### src/rtl/store_buffer_pkg.sv
// Shared definitions for the store buffer: default geometry and the memory
// port direction encoding.
package store_buffer_pkg;

  localparam int unsigned SB_DEPTH = 4;
  localparam int unsigned SB_AW    = 32;
  localparam int unsigned SB_DW    = 32;
  // Byte-offset bits dropped for word-address matching
  localparam int unsigned WORD_LSB = 2;

  typedef enum logic {
    MEM_WRITE = 1'b0,
    MEM_READ  = 1'b1
  } mem_mode_e;

endpackage

### src/rtl/store_buffer_hazard_cam.sv
// Word-address comparator across all buffered writes plus the write being
// presented this cycle; flags any match against the load word address.
module sb_hazard_cam #(
  parameter int unsigned DEPTH = 4,
  parameter int unsigned WW    = 30
) (
  input  logic [DEPTH-1:0]         entry_valid_i,
  input  logic [DEPTH-1:0][WW-1:0] entry_word_i,
  input  logic                     wr_valid_i,
  input  logic [WW-1:0]            wr_word_i,
  input  logic [WW-1:0]            ld_word_i,
  output logic                     match_o
);

  always_comb begin
    match_o = wr_valid_i && (wr_word_i == ld_word_i);
    for (int i = 0; i < int'(DEPTH); i++) begin
      if (entry_valid_i[i] && (entry_word_i[i] == ld_word_i)) begin
        match_o = 1'b1;
      end
    end
  end

endmodule

### src/rtl/store_buffer.sv
// In-order write buffer between the store stage and the data-memory port.
// Loads win the port unless they alias a pending write; otherwise the head drains.
module store_buffer
  import store_buffer_pkg::*;
#(
  parameter int unsigned DEPTH = SB_DEPTH,
  parameter int unsigned AW    = SB_AW,
  parameter int unsigned DW    = SB_DW
) (
  input  logic                       i_clk,
  input  logic                       i_rst,
  input  logic                       wr_valid,
  input  logic [AW-1:0]              wr_addr,
  input  logic [DW-1:0]              wr_data,
  input  logic [DW/8-1:0]            wr_byte_en,
  output logic                       wr_ready,
  input  logic                       ld_req,
  input  logic [AW-1:0]              ld_addr,
  output logic                       ld_hazard,
  input  logic                       fence_req,
  output logic                       fence_stall,
  output logic                       mem_rw_mode,
  output logic [AW-1:0]              mem_addr,
  output logic [DW-1:0]              mem_write_data,
  output logic [DW/8-1:0]            mem_byte_en,
  output logic [$clog2(DEPTH):0]     buf_count
);

  localparam int unsigned BEW = DW / 8;
  localparam int unsigned PW  = $clog2(DEPTH);
  localparam int unsigned CW  = PW + 1;
  localparam int unsigned WW  = AW - WORD_LSB;

  typedef struct packed {
    logic           valid;
    logic [AW-1:0]  addr;
    logic [DW-1:0]  data;
    logic [BEW-1:0] be;
  } sb_entry_t;

  sb_entry_t               entries_q [DEPTH];
  logic [PW-1:0]           wr_ptr_q, wr_ptr_d;
  logic [PW-1:0]           rd_ptr_q, rd_ptr_d;
  logic [CW-1:0]           count_q,  count_d;

  logic                    empty_c;
  logic                    push_c;
  logic                    pop_c;
  logic                    load_grant_c;
  logic                    cam_match_c;
  mem_mode_e               mem_mode_c;
  logic [DEPTH-1:0]        entry_valid_c;
  logic [DEPTH-1:0][WW-1:0] entry_word_c;

  assign empty_c     = (count_q == '0);
  assign wr_ready    = (count_q != CW'(DEPTH));
  assign push_c      = wr_valid && wr_ready;
  assign ld_hazard   = ld_req && cam_match_c;
  assign load_grant_c = ld_req && !cam_match_c;
  assign fence_stall = fence_req && !empty_c;
  assign buf_count   = count_q;
  assign mem_rw_mode = mem_mode_c;

  // Flatten entry valid bits and word addresses for the comparator
  always_comb begin
    entry_valid_c = '0;
    entry_word_c  = '0;
    for (int i = 0; i < int'(DEPTH); i++) begin
      entry_valid_c[i] = entries_q[i].valid;
      entry_word_c[i]  = entries_q[i].addr[AW-1:WORD_LSB];
    end
  end

  sb_hazard_cam #(
    .DEPTH (DEPTH),
    .WW    (WW)
  ) u_hazard_cam (
    .entry_valid_i (entry_valid_c),
    .entry_word_i  (entry_word_c),
    .wr_valid_i    (wr_valid),
    .wr_word_i     (wr_addr[AW-1:WORD_LSB]),
    .ld_word_i     (ld_addr[AW-1:WORD_LSB]),
    .match_o       (cam_match_c)
  );

  // Port arbitration: clean load first, then head drain, else idle read
  always_comb begin
    mem_mode_c     = MEM_READ;
    mem_addr       = '0;
    mem_write_data = '0;
    mem_byte_en    = '0;
    pop_c          = 1'b0;
    if (load_grant_c) begin
      mem_addr = ld_addr;
    end else if (!empty_c) begin
      mem_mode_c     = MEM_WRITE;
      mem_addr       = entries_q[rd_ptr_q].addr;
      mem_write_data = entries_q[rd_ptr_q].data;
      mem_byte_en    = entries_q[rd_ptr_q].be;
      pop_c          = 1'b1;
    end
  end

  always_comb begin
    wr_ptr_d = push_c ? wr_ptr_q + PW'(1) : wr_ptr_q;
    rd_ptr_d = pop_c  ? rd_ptr_q + PW'(1) : rd_ptr_q;
    count_d  = count_q + CW'(push_c) - CW'(pop_c);
  end

  // Push and pop never hit the same slot: push needs !full, pop needs !empty
  always_ff @(posedge i_clk) begin
    if (i_rst) begin
      wr_ptr_q <= '0;
      rd_ptr_q <= '0;
      count_q  <= '0;
      for (int i = 0; i < int'(DEPTH); i++) begin
        entries_q[i] <= '0;
      end
    end else begin
      wr_ptr_q <= wr_ptr_d;
      rd_ptr_q <= rd_ptr_d;
      count_q  <= count_d;
      if (pop_c) begin
        entries_q[rd_ptr_q].valid <= 1'b0;
      end
      if (push_c) begin
        entries_q[wr_ptr_q] <= '{valid: 1'b1, addr: wr_addr, data: wr_data, be: wr_byte_en};
      end
    end
  end

endmodule

### config.mk
export PLATFORM = asap7
export DESIGN_NAME = store_buffer
export DESIGN_NICKNAME = d
export VERILOG_FILES = /design/src/rtl/store_buffer_pkg.sv /design/src/rtl/store_buffer_hazard_cam.sv /design/src/rtl/store_buffer.sv
export SDC_FILE = /design/constraint.sdc
export NUM_CORES = 1
export LEC_CHECK = 0
export BUFFER_PORTS_ARGS = -buffer_cell BUFx2_ASAP7_75t_R
export CORE_AREA = 1.2 1.2 25.1 25.3
export CORNER = BC
export CTS_BUF_LIST = BUFx16f_ASAP7_75t_R
export DETAILED_ROUTE_END_ITERATION = 10
export DIE_AREA = 0 0 26.3 26.5
export SLEW_MARGIN = 20
export SYNTH_ARGS = -nofsm -noshare
export SYNTH_HDL_FRONTEND = slang
export SYNTH_SLANG_ARGS = --single-unit
### constraint.sdc
# times in ps, capacitances in fF
create_clock -name i_clk -period 590 [get_ports i_clk]
set_input_delay 88.5 -clock i_clk [delete_from_list [all_inputs] [get_ports i_clk]]
set_output_delay 88.5 -clock i_clk [all_outputs]
set_load 5 [all_outputs]
### asap7_excerpts/config.mk
# From asap7/config.mk (excerpt)
# A value set with ?= is a default, which the design's own settings replace.
export DONT_USE_CELLS          = *x1p*_ASAP7* *xp*_ASAP7*
export DONT_USE_CELLS          += SDF* ICG*
export IO_PLACER_H             ?= M4
export IO_PLACER_V             ?= M5
export PLACE_DENSITY ?= 0.60
export MIN_ROUTING_LAYER       ?= M2
export MIN_CLK_ROUTING_LAYER   ?= M4
export MAX_ROUTING_LAYER       ?= M7
### asap7_excerpts/tech.lef
# From asap7/lef/asap7_tech_1x_201209.lef (excerpt)
LAYER M1
  TYPE ROUTING ;
  DIRECTION VERTICAL ;
  PITCH 0.036 ;
  WIDTH 0.018 ;
END M1
LAYER M2
  TYPE ROUTING ;
  DIRECTION HORIZONTAL ;
  WIDTH 0.018 ;
  PITCH 0.045 0.036 ;
END M2
LAYER M3
  TYPE ROUTING ;
  DIRECTION VERTICAL ;
  PITCH 0.036 ;
  WIDTH 0.018 ;
END M3
LAYER M4
  TYPE ROUTING ;
  DIRECTION HORIZONTAL ;
  PITCH 0.048 ;
  WIDTH 0.024 ;
END M4
LAYER M5
  TYPE ROUTING ;
  DIRECTION VERTICAL ;
  PITCH 0.048 ;
  WIDTH 0.024 ;
END M5
LAYER M6
  TYPE ROUTING ;
  DIRECTION HORIZONTAL ;
  PITCH 0.064 ;
  WIDTH 0.032 ;
END M6
LAYER M7
  TYPE ROUTING ;
  DIRECTION VERTICAL ;
  PITCH 0.064 ;
  WIDTH 0.032 ;
  TYPE ROUTING ;
  DIRECTION VERTICAL ;
END M7
# From asap7/lef/asap7sc7p5t_28_R_1x_220121a.lef (excerpt)
SITE asap7sc7p5t
  CLASS CORE ;
  SIZE 0.054 BY 0.270 ;
END asap7sc7p5t
### asap7_excerpts/setRC.tcl
# From asap7/setRC.tcl (excerpt)
# Resistance in kohm and capacitance in fF, per um of wire. Final timing uses extracted values instead.
set_layer_rc -layer M2 -resistance 4.62311E-02 -capacitance 1.84542E-01
set_layer_rc -layer M3 -resistance 3.63251E-02 -capacitance 1.53955E-01
set_layer_rc -layer M4 -resistance 2.03083E-02 -capacitance 1.89434E-01
set_layer_rc -layer M5 -resistance 1.93005E-02 -capacitance 1.71593E-01
set_layer_rc -layer M6 -resistance 1.18619E-02 -capacitance 1.76146E-01
set_layer_rc -layer M7 -resistance 1.25311E-02 -capacitance 1.47030E-01
set_wire_rc -signal -resistance 3.23151E-02 -capacitance 1.73323E-01
set_wire_rc -clock -resistance 5.13971E-02 -capacitance 1.44549E-01
### asap7_excerpts/cells.lib
/* Excerpt of the cell library that the flow read, with its values unchanged. Cells: for some kinds
   of gate, the type with the most instances after synthesis of run 1. It also covers part of the
   worst setup path after layout of run 1. Some of that path's arcs have their delay table, in full.
   Where several tables fit an arc's edges, the slowest sets its delay; tables that set no delay on
   this path are left out. Units and nominal conditions, the same in each file, are given once.
   Other cells, attributes and tables are omitted. */
/* asap7/lib/NLDM/asap7sc7p5t_AO_RVT_FF_nldm_211120.lib.gz */
library (asap7sc7p5t_AO_RVT_FF_nldm_211120) {
  delay_model : table_lookup;
  capacitive_load_unit (1,ff);
  leakage_power_unit : "1pW";
  time_unit : "1ps";
  voltage_unit : "1V";
  nom_temperature : 0;
  nom_voltage : 0.77;
  operating_conditions (PVT_0P77V_0C) {
    process : 1;
    temperature : 0;
    voltage : 0.77;
  }
  lu_table_template (delay_template_7x7_x1) {
    variable_1 : input_net_transition;
    variable_2 : total_output_net_capacitance;
  }
  cell (AO32x1_ASAP7_75t_R) {
    area : 0.11664;
    pin (Y) {
      direction : output;
      function : "(A1 * A2 * A3) + (B1 * B2)";
      timing () {
        related_pin : "B1";
        timing_sense : positive_unate;
        timing_type : combinational;
        when : "(A1 * A2 * !A3 * B2)";
        cell_rise (delay_template_7x7_x1) {
          index_1 ("5, 10, 20, 40, 80, 160, 320");
          index_2 ("0.72, 1.44, 2.88, 5.76, 11.52, 23.04, 46.08");
          values ( \
            "16.8329, 19.613, 24.254, 32.4048, 47.7453, 77.9582, 138.234", \
            "18.3232, 21.0975, 25.7432, 33.883, 49.1919, 79.4527, 139.728", \
            "20.9916, 23.7609, 28.403, 36.5695, 51.9224, 82.1477, 142.43", \
            "25.0875, 27.9222, 32.6875, 40.9668, 56.3739, 86.591, 146.889", \
            "30.5432, 33.4858, 38.3202, 46.7112, 62.3064, 92.6008, 152.949", \
            "37.4331, 40.6787, 45.7846, 54.3027, 69.8692, 100.239, 161.05", \
            "45.7148, 49.4236, 55.0615, 64.0474, 79.7327, 110.122, 170.542" \
          );
        }
      }
    }
    pin (A1) {
      direction : input;
      capacitance : 0.555933;
    }
    pin (A2) {
      direction : input;
      capacitance : 0.469737;
    }
    pin (A3) {
      direction : input;
      capacitance : 0.517448;
    }
    pin (B1) {
      direction : input;
      capacitance : 0.485909;
    }
    pin (B2) {
      direction : input;
      capacitance : 0.443089;
    }
  }
}
/* asap7/lib/NLDM/asap7sc7p5t_INVBUF_RVT_FF_nldm_220122.lib.gz */
library (asap7sc7p5t_INVBUF_RVT_FF_nldm_211120) {
  cell (INVx1_ASAP7_75t_R) {
    area : 0.04374;
    leakage_power () {
      value : 32.6162;
    }
    pin (Y) {
      direction : output;
      function : "!A";
    }
    pin (A) {
      direction : input;
      capacitance : 0.683716;
    }
  }
}
/* asap7/lib/NLDM/asap7sc7p5t_OA_RVT_FF_nldm_211120.lib.gz */
library (asap7sc7p5t_OA_RVT_FF_nldm_211120) {
  cell (OA21x2_ASAP7_75t_R) {
    area : 0.10206;
    leakage_power () {
      value : 118.393;
    }
    pin (Y) {
      direction : output;
      function : "(A1 * B) + (A2 * B)";
    }
    pin (A1) {
      direction : input;
      capacitance : 0.618357;
    }
    pin (A2) {
      direction : input;
      capacitance : 0.64849;
    }
    pin (B) {
      direction : input;
      capacitance : 0.636321;
    }
  }
}
/* asap7/lib/NLDM/asap7sc7p5t_SIMPLE_RVT_FF_nldm_211120.lib.gz */
library (asap7sc7p5t_SIMPLE_RVT_FF_nldm_250407) {
  lu_table_template (delay_template_7x7) {
    variable_1 : input_net_transition;
    variable_2 : total_output_net_capacitance;
  }
  cell (AND4x2_ASAP7_75t_R) {
    area : 0.11664;
    pin (Y) {
      direction : output;
      function : "(A * B * C * D)";
      timing () {
        related_pin : "B";
        timing_sense : positive_unate;
        timing_type : combinational;
        cell_fall (delay_template_7x7) {
          index_1 ("5, 10, 20, 40, 80, 160, 320");
          index_2 ("1.44, 2.88, 5.76, 11.52, 23.04, 46.08, 92.16");
          values ( \
            "12.6639, 14.7813, 18.4685, 25.3311, 38.7612, 65.5301, 118.994", \
            "14.3903, 16.5106, 20.2031, 27.074, 40.5196, 67.2798, 120.743", \
            "17.5055, 19.64, 23.3464, 30.2235, 43.6818, 70.4452, 123.915", \
            "21.9489, 24.2035, 28.001, 34.9481, 48.4068, 75.1857, 128.646", \
            "27.8722, 30.3069, 34.2754, 41.2669, 54.7775, 81.5423, 135.005", \
            "35.5887, 38.3179, 42.5954, 49.7722, 63.2382, 89.9853, 143.464", \
            "45.519, 48.7082, 53.5088, 61.0987, 74.6468, 101.385, 154.867" \
          );
        }
      }
    }
    pin (A) {
      direction : input;
      capacitance : 0.656848;
    }
    pin (B) {
      direction : input;
      capacitance : 0.613642;
    }
    pin (C) {
      direction : input;
      capacitance : 0.611367;
    }
    pin (D) {
      direction : input;
      capacitance : 0.629098;
    }
  }
  cell (OR4x1_ASAP7_75t_R) {
    area : 0.10206;
    pin (Y) {
      direction : output;
      function : "(A) + (B) + (C) + (D)";
      timing () {
        related_pin : "D";
        timing_sense : positive_unate;
        timing_type : combinational;
        cell_fall (delay_template_7x7) {
          index_1 ("5, 10, 20, 40, 80, 160, 320");
          index_2 ("0.72, 1.44, 2.88, 5.76, 11.52, 23.04, 46.08");
          values ( \
            "25.4774, 28.3551, 33.0621, 40.9857, 55.1036, 82.0395, 135.341", \
            "26.2724, 29.148, 33.85, 41.7729, 55.8902, 82.8226, 136.125", \
            "27.7786, 30.6621, 35.3639, 43.2724, 57.4055, 84.3501, 137.654", \
            "30.1552, 33.0999, 37.8695, 45.8455, 59.9948, 86.9274, 140.229", \
            "33.5614, 36.5843, 41.473, 49.6212, 63.9987, 91.0379, 144.367", \
            "39.403, 42.5948, 47.7187, 56.1561, 70.6351, 97.8213, 151.307", \
            "50.4451, 53.9127, 59.4377, 68.282, 83.3181, 110.779, 164.325" \
          );
        }
      }
    }
    pin (A) {
      direction : input;
      capacitance : 0.65693;
    }
    pin (B) {
      direction : input;
      capacitance : 0.613645;
    }
    pin (C) {
      direction : input;
      capacitance : 0.612334;
    }
    pin (D) {
      direction : input;
      capacitance : 0.630443;
    }
  }
}
/* asap7/lib/NLDM/asap7sc7p5t_SEQ_RVT_FF_nldm_220123.lib */
library (asap7sc7p5t_SEQ_RVT_FF_nldm_220123) {
  cell (DFFHQNx1_ASAP7_75t_R) {
    area : 0.2916;
    leakage_power () {
      value : 150.698;
    }
    pin (QN) {
      direction : output;
      function : "IQN";
    }
    pin (CLK) {
      direction : input;
      capacitance : 0.52201;
    }
    pin (D) {
      direction : input;
      capacitance : 0.62135;
    }
    ff (IQN,IQNN) {
      clocked_on : "CLK";
      next_state : "!D";
    }
  }
}
## Use of the excerpt's cells after synthesis of run 1

Cells by type:

| cell type | number | area (um^2) |
|---|---|---|
| DFFHQNx1 | 285 | 83.106 |
| OA21x2 | 192 | 19.596 |
| INVx1 | 174 | 7.611 |
| OR4x1 | 33 | 3.368 |
| AO32x1 | 32 | 3.732 |
| AND4x2 | 1 | 0.117 |
| other types (26) | 1015 | 108.402 |
| all cells | 1732 | 225.932 |

## Cell delays on the worst setup path of the routed design of run 1

Extracted parasitics: loads include the wires, and delays are computed at the effective capacitance, not at the whole load.

| launch | value |
|---|---|
| path type | input -> output |
| arrival at the input port | 88.5 ps |

Arcs:

| cell type | timing arc | edge in and out | wire delay to the input (ps) | input slew (ps) | fanout | output load (fF) | arc delay (ps) |
|---|---|---|---|---|---|---|---|
| BUFx2 | A to Y | fall to fall | 0.1 | 0.2 | 8 | 13.00 | 23.1 |
| XNOR2x1 | B to Y | fall to fall | 6.6 | 43.6 | 1 | 1.31 | 23.7 |
| OR4x1 | D to Y | fall to fall | 0.2 | 16.1 | 1 | 1.16 | 28.9 |
| OR4x1 | D to Y | fall to fall | 0.1 | 12.3 | 1 | 1.24 | 28.6 |
| OR5x1 | D to Y | fall to fall | 0.2 | 12.7 | 1 | 0.72 | 32.4 |
| AND4x2 | B to Y | fall to fall | 0.1 | 11.1 | 2 | 2.26 | 15.8 |
| AOI21x1 | A1 to Y | fall to rise | 0.2 | 9.0 | 2 | 1.62 | 10.3 |
| BUFx3 | A to Y | rise to rise | 0.1 | 18.6 | 58 | 54.82 | 44.9 |
| AO32x1 | B1 to Y | rise to rise | 35.9 | 163.3 | 1 | 0.76 | 37.8 |
| BUFx2 | A to Y | rise to rise | 0.1 | 13.9 | 1 | 5.17 | 20.7 |

| end of the path | value |
|---|---|
| arrival | 398.7 ps |
| data required time | 501.5 ps |
| path slack | 102.8 ps |

==> flow_metrics.env, run 1 <==
export IMPL_internal_power_w=0.00165
export IMPL_cts_setup_buffers=0
export IMPL_status="complete, no violations"
export IMPL_cts_max_level=1
export IMPL_layout_commonest_cell="DFFHQNx1"
export IMPL_coreArea_um2=566
export IMPL_endpoint_kind="output port"
export IMPL_die_x_um=26.3
export IMPL_slew_headroom_pct=27.0
export IMPL_synth_area_leaders="DFFHQNx1 37%, OA21x2 8.7%, OAI21x1 8.7%"
export IMPL_nets=1891
export IMPL_routedWlPerCell_um=3.18
export IMPL_drc_errors=0
export IMPL_synthCells=1732
export IMPL_p_leak_nw=152
export IMPL_worst_clock_skew_ps=6.55
export IMPL_hold_viol=0
export IMPL_synth_seq_cells=285
export IMPL_cp_max_fo=58
export IMPL_ys_seq_area_share_pct=36.8
export IMPL_cap_violations=0
export IMPL_grt_setup_unrepaired="false"
export IMPL_dpl_hpwl_mm=4.16
export IMPL_cts_buffers=17
export IMPL_drive_above_1_share_pct=34.9
export IMPL_p_per_area_mw_per_mm2=10500
export IMPL_root_buffer="BUFx16f"
export IMPL_finalSetupTns_ps=0
export IMPL_hold_path_class="in -> reg"
export IMPL_insertion_delay_ps=58
export IMPL_grt_max_degree=93
export IMPL_period_needed_ps=487
export IMPL_dp_slack_ps=115
export IMPL_final_max_slew_viol_count=0
export IMPL_path_class="in -> out"
export IMPL_cp_arrival_ps=399
export IMPL_critPathRequiredTime_ps=501
export IMPL_die_h_um=26.5
export IMPL_ys_types=32
export IMPL_routed_wl_mm=6.27
export IMPL_p_seq_share_pct=40.8
export IMPL_final_setup_viol_count=0
export IMPL_clock_fmax_mhz=2050
export IMPL_period_share_pct=82.6
export IMPL_first_global_vias=14800
export IMPL_cts_resized=0
export IMPL_synthDominantCellAreaShare_pct=36.8
export IMPL_core_rowCount=88
export IMPL_port_buffers=179
export IMPL_synth_area_um2=226
export IMPL_synth_top_cell_by_area="DFFHQNx1"
export IMPL_firstDrtPassIters=4
export IMPL_crit_path_start_kind="input pin"
export IMPL_pwr_share_comb_pct=36.8
export IMPL_max_clock_path_buffers=3
export IMPL_drt_initial_drc_count=366
export IMPL_grt_overflow_total=0
export IMPL_postCtsHoldBufs=0
export IMPL_peakVddDrop_mv=3.12
export IMPL_grt_first_pass_wirelength_mm=9.09
export IMPL_ant_nets=0
export IMPL_clk_pin_slew_ps=15
export IMPL_grt_usage_pct=10.4
export IMPL_io_pins=180
export IMPL_num_antenna_cells=0
export IMPL_syn_num_nets=1838
export IMPL_start_util_pct=39.9
export IMPL_synth_area_per_cell_um2=0.130
export IMPL_cts_sinks=285
export IMPL_setup_ws_ps=103
export IMPL_switching_share_pct=34.5
export IMPL_syn2layout_area_growth_pct=6.67
export IMPL_switching_power_w=0.000871
export IMPL_cts_tree="built"
export IMPL_vias=16800
export IMPL_tightest_slew_ps=234
export IMPL_mostFrequentLayoutCells="284 x DFFHQNx1, 192 x OA21x2, 178 x BUFx2"
export IMPL_via_per_inst=8.53
export IMPL_clock_power_share_pct=22.4
export IMPL_yosys_warnings=1
export IMPL_place_congestion=0.629
export IMPL_die_area_um2=697
-- cell usage after synthesis, drive strengths merged --
cell,instances
AND2,14
AND3,39
AND4,2
AO21,110
AO22,88
AO221,8
AO222,2
AO32,32
AOI21,5
BUF,168
DFFHQN,285
FA,1
INV,175
NAND2,107
NOR2,46
OA21,192
OA211,105
OAI21,168
OAI22,19
OR2,4
OR3,23
OR4,33
OR5,12
XNOR2,79
XOR2,15
-- power by group through the flow --
stage	Clock [W]	Combinational [W]	Sequential (W)
finish	0.000564	0.000928	0.00103
global route	0.000587	0.000964	0.00103
CTS	0.000568	0.000921	0.00103
detailed placement	0	0.000918	0.00105
global placement	0	0.000918	0.00105
floorplan	0	0.000772	0.00103
-- logic make-up after synthesis --
| logic type | Yosys count | share of synthesized area [%] |
|---|---|---|
| AO/OA/AOI/OAI | 729 | 35.9 |
| buffers and inverters | 343 | 9.12 |
| XOR/XNOR | 94 | 6.81 |
| AND/OR/NAND/NOR | 280 | 11.3 |
| adder cells (fa/ha/maj) | 1 | 0.0903 |
| flip-flops | 285 | 36.8 |
-- final timing paths --
| path | from | to | slack (ps) | depth (start not counted) |
|---|---|---|---|---|
| setup / recovery | ld_addr[5] | mem_addr[0] | 103 | 10 |
| hold / removal | wr_addr[1] | entries_q[3][37] | 45 | 2 |
| setup reg to reg | entries_q[2][53] | buf_count[2] | 179 | 13 |
| hold reg to reg | entries_q[3][20] | entries_q[3][20] | 46 | 2 |
-- metrics by stage --
step / util, % / hold WS (ps) / power, W / std cells / area, µm²
2_1_floorplan: - / 44.0 / 0.00181 / 1732 / 226
3_3_place_gp: 41.3 / 45.0 / 0.00197 / 1940 / 234
3_5_place_dp: 41.3 / 44.7 / 0.00197 / 1940 / 234
4_1_cts: 42.5 / 37.6 / 0.00252 / 1970 / 240
5_1_grt: 42.6 / 40.6 / 0.00259 / 1972 / 241
6_report: 42.6 / 44.9 / 0.00252 / 1972 / 241
-- layout make-up --
| type | count | area [µm²] |
|---|---|---|
| fill | 2773 | 325 |
| clock buffer | 17 | 5.45 |
| sequential | 285 | 83.1 |
| clock inverter | 13 | 1.25 |
| tap | 176 | 5.13 |
| timing repair buffer | 202 | 16.1 |
| multi-input combinational | 1104 | 122 |
| inverter | 175 | 7.68 |
-- state kept, by name (all words and copies together), names as in the netlist, named ones only --
register and count:
rd_ptr_q 2, buf_count 3, entries_q 276, wr_ptr_q 2
-- layer usage --
metal,vias up,global-route usage (%),share of wire (%),wire length (µm)
M3,1079,21.4,49,3060
M7,-,0.112,0.11,7
M5,2,2.66,3.9,243
M4,182,2.56,9.2,574
M2,9424,23.7,38,2380
M1,6129,-,-,-
M6,2,0.00880,0,0
-- worst max-delay path, stage by stage --
cell and delay, ps:
BUFx2 23, XNOR2x1 24, OR4x1 29, OR4x1 29
OR5x1 32, AND4x2 16, AOI21x1 10, BUFx3 45
AO32x1 38, BUFx2 21
(Power assumes the default switching activity.)
==> run 2, diff against run 1 <==
--- a/config.mk
+++ b/config.mk
@@ -5,12 +5,13 @@
 export SDC_FILE = /design/constraint.sdc
 export NUM_CORES = 1
 export LEC_CHECK = 0
+export ABC_AREA = 1
 export BUFFER_PORTS_ARGS = -buffer_cell BUFx2_ASAP7_75t_R
-export CORE_AREA = 1.2 1.2 25.1 25.3
+export CORE_AREA = 1.2 1.2 25.5 25.7
 export CORNER = BC
 export CTS_BUF_LIST = BUFx16f_ASAP7_75t_R
 export DETAILED_ROUTE_END_ITERATION = 10
-export DIE_AREA = 0 0 26.3 26.5
+export DIE_AREA = 0 0 26.7 26.9
 export SLEW_MARGIN = 20
 export SYNTH_ARGS = -nofsm -noshare
 export SYNTH_HDL_FRONTEND = slang
==> constraint.sdc (replaced) <==
# times in ps, capacitances in fF
create_clock -name i_clk -period 460 [get_ports i_clk]
set_input_delay 69 -clock i_clk [delete_from_list [all_inputs] [get_ports i_clk]]
set_output_delay 69 -clock i_clk [all_outputs]
set_load 5 [all_outputs]
==> flow_metrics.env, run 2 <==
export IMPL_syn_num_nets=2083
export IMPL_root_buffer="BUFx16f"
export IMPL_synth_area_um2=233
export IMPL_reg2reg_from="entries_q[3][62]"
export IMPL_mostFrequentLayoutCells="339 x INVx1, 304 x AO32x1, 275 x AO21x1"
export IMPL_clock_fmax_mhz=2260
export IMPL_die_h_um=26.9
export IMPL_core_rowCount=90
export IMPL_cts_buffers=17
export IMPL_critical_path_startpoint="entries_q[3][64]"
export IMPL_yosys_warnings=1
export IMPL_cts_max_level=1
export IMPL_synth_area_leaders="DFFHQNx1 36%, AO32x1 15%, AO21x1 10%"
export IMPL_vias=19100
export IMPL_max_clock_path_buffers=3
export IMPL_num_antenna_cells=0
export IMPL_peakVddDrop_mv=4.67
export IMPL_layout_commonest_cell="INVx1"
export IMPL_via_per_inst=8.68
export IMPL_max_flop_register="entries_q"
export IMPL_period_share_pct=96.3
export IMPL_p_per_area_mw_per_mm2=11700
export IMPL_status="complete, no violations"
export IMPL_synth_area_per_cell_um2=0.118
export IMPL_ant_nets=0
export IMPL_ys_types=27
export IMPL_grt_first_pass_wirelength_mm=10.3
export IMPL_min_from="i_rst"
export IMPL_largest_register_ffs=276
export IMPL_routed_wl_mm=7.27
export IMPL_drt_initial_drc_count=481
export IMPL_nets=2116
export IMPL_insertion_delay_ps=57
export IMPL_final_max_slew_viol_count=0
export IMPL_power_total_w=0.00288
export IMPL_port_buffers=179
export IMPL_grt_usage_pct=11.7
export IMPL_hold_viol=0
export IMPL_grt_overflow_total=0
export IMPL_postCtsHoldBufs=0
export IMPL_cts_tree="built"
export IMPL_synthDominantCellAreaShare_pct=35.7
export IMPL_drc_errors=0
export IMPL_finalSetupTns_ps=0
export IMPL_grt_max_degree=153
export IMPL_slew_headroom_pct=34.4
export IMPL_place_congestion=0.633
export IMPL_dpl_hpwl_mm=4.78
export IMPL_synth_top_cell_by_area="DFFHQNx1"
export IMPL_io_pins=180
export IMPL_die_x_um=26.7
export IMPL_synthArstFlopShare_pct=0
export IMPL_cp_arrival_ps=374
export IMPL_routedWlPerCell_um=3.30
export IMPL_drive_above_1_share_pct=16.3
export IMPL_synth_seq_cells=285
export IMPL_ys_seq_area_share_pct=35.7
export IMPL_yosysMostFrequentCell="INVx1"
export IMPL_synth_ff_type="DFFHQNx1"
export IMPL_holdWs_ps=24.9
export IMPL_grt_setup_unrepaired="false"
export IMPL_coreArea_um2=589
export IMPL_syn2layout_area_growth_pct=5.84
export IMPL_cap_violations=0
export IMPL_firstDrtPassIters=4
export IMPL_worst_clock_skew_ps=6.20
export IMPL_die_area_um2=718
export IMPL_synthCells=1977
export IMPL_crit_path_start_kind="flop"
export IMPL_critPathRequiredTime_ps=391
export IMPL_reg2regPathDepth=17
export IMPL_first_global_vias=16600
export IMPL_period_needed_ps=443
export IMPL_clk_pin_slew_ps=15
export IMPL_synth_commonest_cells="345 x INVx1, 304 x AO32x1, 285 x DFFHQNx1, 275 x AO21x1, 181 x NOR2x1"
export IMPL_path_class="reg -> out"
export IMPL_endpoint_kind="output port"
export IMPL_final_setup_viol_count=0
export IMPL_p_leak_nw=152
export IMPL_cts_sinks=285
export IMPL_cp_max_fo=63
export IMPL_hold_path_class="in -> reg"
export IMPL_holdPathStages=2
export IMPL_start_util_pct=39.5
export IMPL_tightest_slew_ps=210
==> run 2: cell types whose count changed after synthesis, sizes merged, moves of 105 or more <==
| cell | before | now |
|---|---|---|
| AO21 | 110 | 275 |
| AO32 | 32 | 304 |
| INV | 175 | 346 |
| NOR2 | 46 | 182 |
| OA21 | 192 | 4 |
| OA211 | 105 | 0 |
| OAI21 | 168 | 44 |
==> run 2: per-layer routing <==
metal / wire length, µm / GRT usage, % / up-vias
M1: - / - / 6883
M4: 846 / 2.87 / 172
M2: 2590 / 27.1 / 10600
M6: 0 / 0 / 0
M3: 3580 / 24.2 / 1483
M5: 248 / 2.61 / 0
M7: 0 / 0 / -
==> run 2: what timing repair did <==
action / 4_1_cts / 5_1_grt
setup buffers: 0 / 4
endpoints found under the setup margin: 0 / 36
resized for setup: 0 / 18
==> run 2: stage by stage <==
stage               util (%)  cells  setup WS [ps]  area (µm²)
floorplan                  -   1977            106         233
global route            41.8   2200           20.3         246
detailed placement      40.5   2166           35.0         239
global placement        40.5   2166           35.8         239
finish                  41.8   2200           17.1         246
CTS                     41.6   2195           33.5         245
==> run 2: cells by family (layout without fill, tap and decap cells) <==
logic type | after synthesis | in the layout | synth area share, %
fa+ha+maj | 1 | 1 | 0.0878
compound gates | 694 | 694 | 32.1
buf+inv | 535 | 578 | 12.8
flops | 285 | 285 | 35.7
simple gates | 409 | 409 | 15.7
xor+xnor | 53 | 53 | 3.65
==> run 2: path summary, 6_finish.rpt <==
| kind | end | slack (ps) |
|---|---|---|
| hold / removal | buf_count[0] | 25 |
| setup reg to reg | buf_count[2] | 130 |
| hold reg to reg | entries_q[3][68] | 42 |
| setup / recovery | mem_write_data[25] | 17 |
==> run 2: final cells by class <==
class / instances / area [µm²]
fill: 3002 / 343
multi-input combinational: 1157 / 120
sequential: 285 / 83.3
timing repair buffer: 203 / 16.0
inverter: 346 / 15.3
clock buffer: 18 / 5.77
tap: 180 / 5.25
clock inverter: 11 / 0.758
==> run 2: critical path, cell delays in order (launching register included) <==
cell	delay, ps
DFFHQNx2	52
NAND2x1	20
INVx1	11
NOR2x1	9
NAND2x1	8
NOR2x1	9
NAND2x1	9
NOR2x1	9
NAND2x1	8
NAND3x1	20
NOR2x2	17
AOI21x1	14
BUFx8	29
AND3x1	36
BUFx2	22
==> run 2: report_power, final <==
group          total, W  switching, W  internal [W]  leakage [nW]
clock network  0.000722      0.000355      0.000368          6.36
registers       0.00114     0.0000590       0.00108          47.3
logic           0.00102      0.000643      0.000379          98.2
==> run 3, diff against run 2 <==
--- a/config.mk
+++ b/config.mk
@@ -7,11 +7,11 @@
 export LEC_CHECK = 0
 export ABC_AREA = 1
 export BUFFER_PORTS_ARGS = -buffer_cell BUFx2_ASAP7_75t_R
-export CORE_AREA = 1.2 1.2 25.5 25.7
+export CORE_AREA = 1.2 1.2 17.4 33.7
 export CORNER = BC
 export CTS_BUF_LIST = BUFx16f_ASAP7_75t_R
 export DETAILED_ROUTE_END_ITERATION = 10
-export DIE_AREA = 0 0 26.7 26.9
+export DIE_AREA = 0 0 18.6 34.9
 export SLEW_MARGIN = 20
 export SYNTH_ARGS = -nofsm -noshare
 export SYNTH_HDL_FRONTEND = slang
==> constraint.sdc (replaced) <==
# times in ps, capacitances in fF
create_clock -name i_clk -period 486 [get_ports i_clk]
set_input_delay 72.9 -clock i_clk [delete_from_list [all_inputs] [get_ports i_clk]]
set_output_delay 72.9 -clock i_clk [all_outputs]
set_load 5 [all_outputs]
==> flow_metrics.env, run 3 (same netlist as run 2, synthesis figures left out) <==
export IMPL_status="complete, no violations"
export IMPL_drc_errors=0
export IMPL_insertion_delay_ps=58
export IMPL_die_x_um=18.6
export IMPL_grt_first_pass_wirelength_mm=10.5
export IMPL_layout_commonest_cell="INVx1"
export IMPL_num_antenna_cells=0
export IMPL_cts_sinks=285
export IMPL_grt_setup_unrepaired="false"
export IMPL_route_m4_wl_um=667
export IMPL_grt_max_degree=157
export IMPL_cts_resized=0
export IMPL_holdWs_ps=30.5
export IMPL_final_max_slew_viol_count=0
export IMPL_firstDrtPassIters=4
export IMPL_routedWlPerCell_um=3.33
export IMPL_routed_wl_mm=7.50
export IMPL_peakVddDrop_mv=5.61
export IMPL_cap_violations=0
export IMPL_endpoint_kind="output port"
export IMPL_cts_buffers=15
export IMPL_critPathRequiredTime_ps=413
export IMPL_period_needed_ps=458
export IMPL_p_per_area_mw_per_mm2=10900
export IMPL_path_cells="BUFx2 > INVx1 > NOR2x1 > NOR2x1 > NAND2x1 > NOR2x1 > NAND2x1 > NOR2x1 > NAND2x1 > NAND3x1 > NOR2x2 > AOI21x1 > BUFx6f > AO32x1 > BUFx2"
export IMPL_core_rowCount=119
export IMPL_reg2regPathDepth=17
export IMPL_mostFrequentLayoutCells="347 x INVx1, 304 x AO32x1, 283 x DFFHQNx1"
export IMPL_start_util_pct=44.8
export IMPL_die_area_um2=649
export IMPL_worst_path_most_repeated_cell="NOR2x1"
export IMPL_dpl_hpwl_mm=5.04
export IMPL_final_setup_viol_count=0
export IMPL_port_buffers=179
export IMPL_slew_headroom_pct=18.4
export IMPL_critPathSlowestCell="AO32x1"
export IMPL_coreArea_um2=519
export IMPL_root_buffer="BUFx16f"
export IMPL_cts_tree="built"
export IMPL_place_congestion=0.650
export IMPL_max_clock_path_buffers=3
export IMPL_nets=2108
export IMPL_holdPathStages=2
export IMPL_die_h_um=34.9
export IMPL_drive_above_1_share_pct=15.0
export IMPL_grt_usage_pct=13.3
export IMPL_clock_fmax_mhz=2180
export IMPL_cp_max_fo=60
export IMPL_crit_path_max_incr_delay_ps=42
export IMPL_tightest_slew_ps=261
export IMPL_crit_path_start_kind="input pin"
export IMPL_worst_clock_skew_ps=6.64
export IMPL_path_class="in -> out"
export IMPL_hold_viol=0
export IMPL_cp_arrival_ps=385
export IMPL_m2_length_mm=2.25
export IMPL_max_flop_register="entries_q"
export IMPL_grt_overflow_total=0
export IMPL_vias=19000
export IMPL_largest_register_ffs=276
export IMPL_finalSetupTns_ps=0
export IMPL_p_leak_nw=150
export IMPL_clk_pin_slew_ps=17
export IMPL_io_pins=180
export IMPL_postCtsHoldBufs=0
export IMPL_cts_setup_buffers=0
export IMPL_period_share_pct=94.2
export IMPL_cts_max_level=1
export IMPL_drt_initial_drc_count=473
export IMPL_via_per_inst=8.47
export IMPL_hold_path_class="in -> reg"
export IMPL_first_global_vias=16800
export IMPL_wl_m3_mm=4.14
export IMPL_ant_nets=0
export IMPL_syn2layout_area_growth_pct=5.87
run 3: final timing paths:
kind                          from          endpoint  slack, ps
setup reg to reg  entries_q[0][62]      buf_count[2]        133
hold / removal               i_rst      buf_count[0]         30
setup / recovery       ld_addr[16]       mem_addr[2]         28
hold reg to reg   entries_q[2][68]  entries_q[2][68]         41
run 3: area by class of cell:
type                       count  area [µm²]
fill                        2754         273
clock buffer                  16        5.13
sequential                   285        83.1
multi-input combinational   1157         120
timing repair buffer         197        15.4
inverter                     346        15.2
clock inverter                 9       0.539
tap                          238        6.94
run 3: routing by layer:
layer	global-route usage [%]	part of all wire [%]	vias up
M5	4.87	5.5	4
M3	31.4	55	1338
M6	0.00964	0.013	2
M7	0.262	0.23	-
M4	2.40	8.9	200
M2	25.0	30	10600
M1	-	-	6864
run 3: power by group:
| group | internal [W] | leakage, nW | switching [W] | total, W |
|---|---|---|---|---|
| Combinational | 0.000362 | 97.2 | 0.000612 | 0.000974 |
| Clock | 0.000309 | 5.53 | 0.000321 | 0.000629 |
| Sequential | 0.00102 | 46.9 | 0.0000596 | 0.00108 |
| Total | 0.00169 | 150 | 0.000993 | 0.00268 |
run 3: stage by stage:
step	worst slack (ps)	utilization (%)	total power (W)	std cells	cell area, µm²
final	28.3	47.5	0.00268	2248	246
after global routing	21.4	47.5	0.00274	2248	246
after CTS	58.1	47.3	0.00267	2246	246
after detailed placement	59.7	46.3	0.00206	2221	240
after global placement	60.6	46.3	0.00206	2221	240
after floorplan	124	-	0.00190	1977	233
run 3: critical path, delay by kind of cell:
family                 cells  cell delay, ps
AND/OR/NAND/NOR            9             113
AO/OA/AOI/OAI              2              54
buffers and inverters      4              99
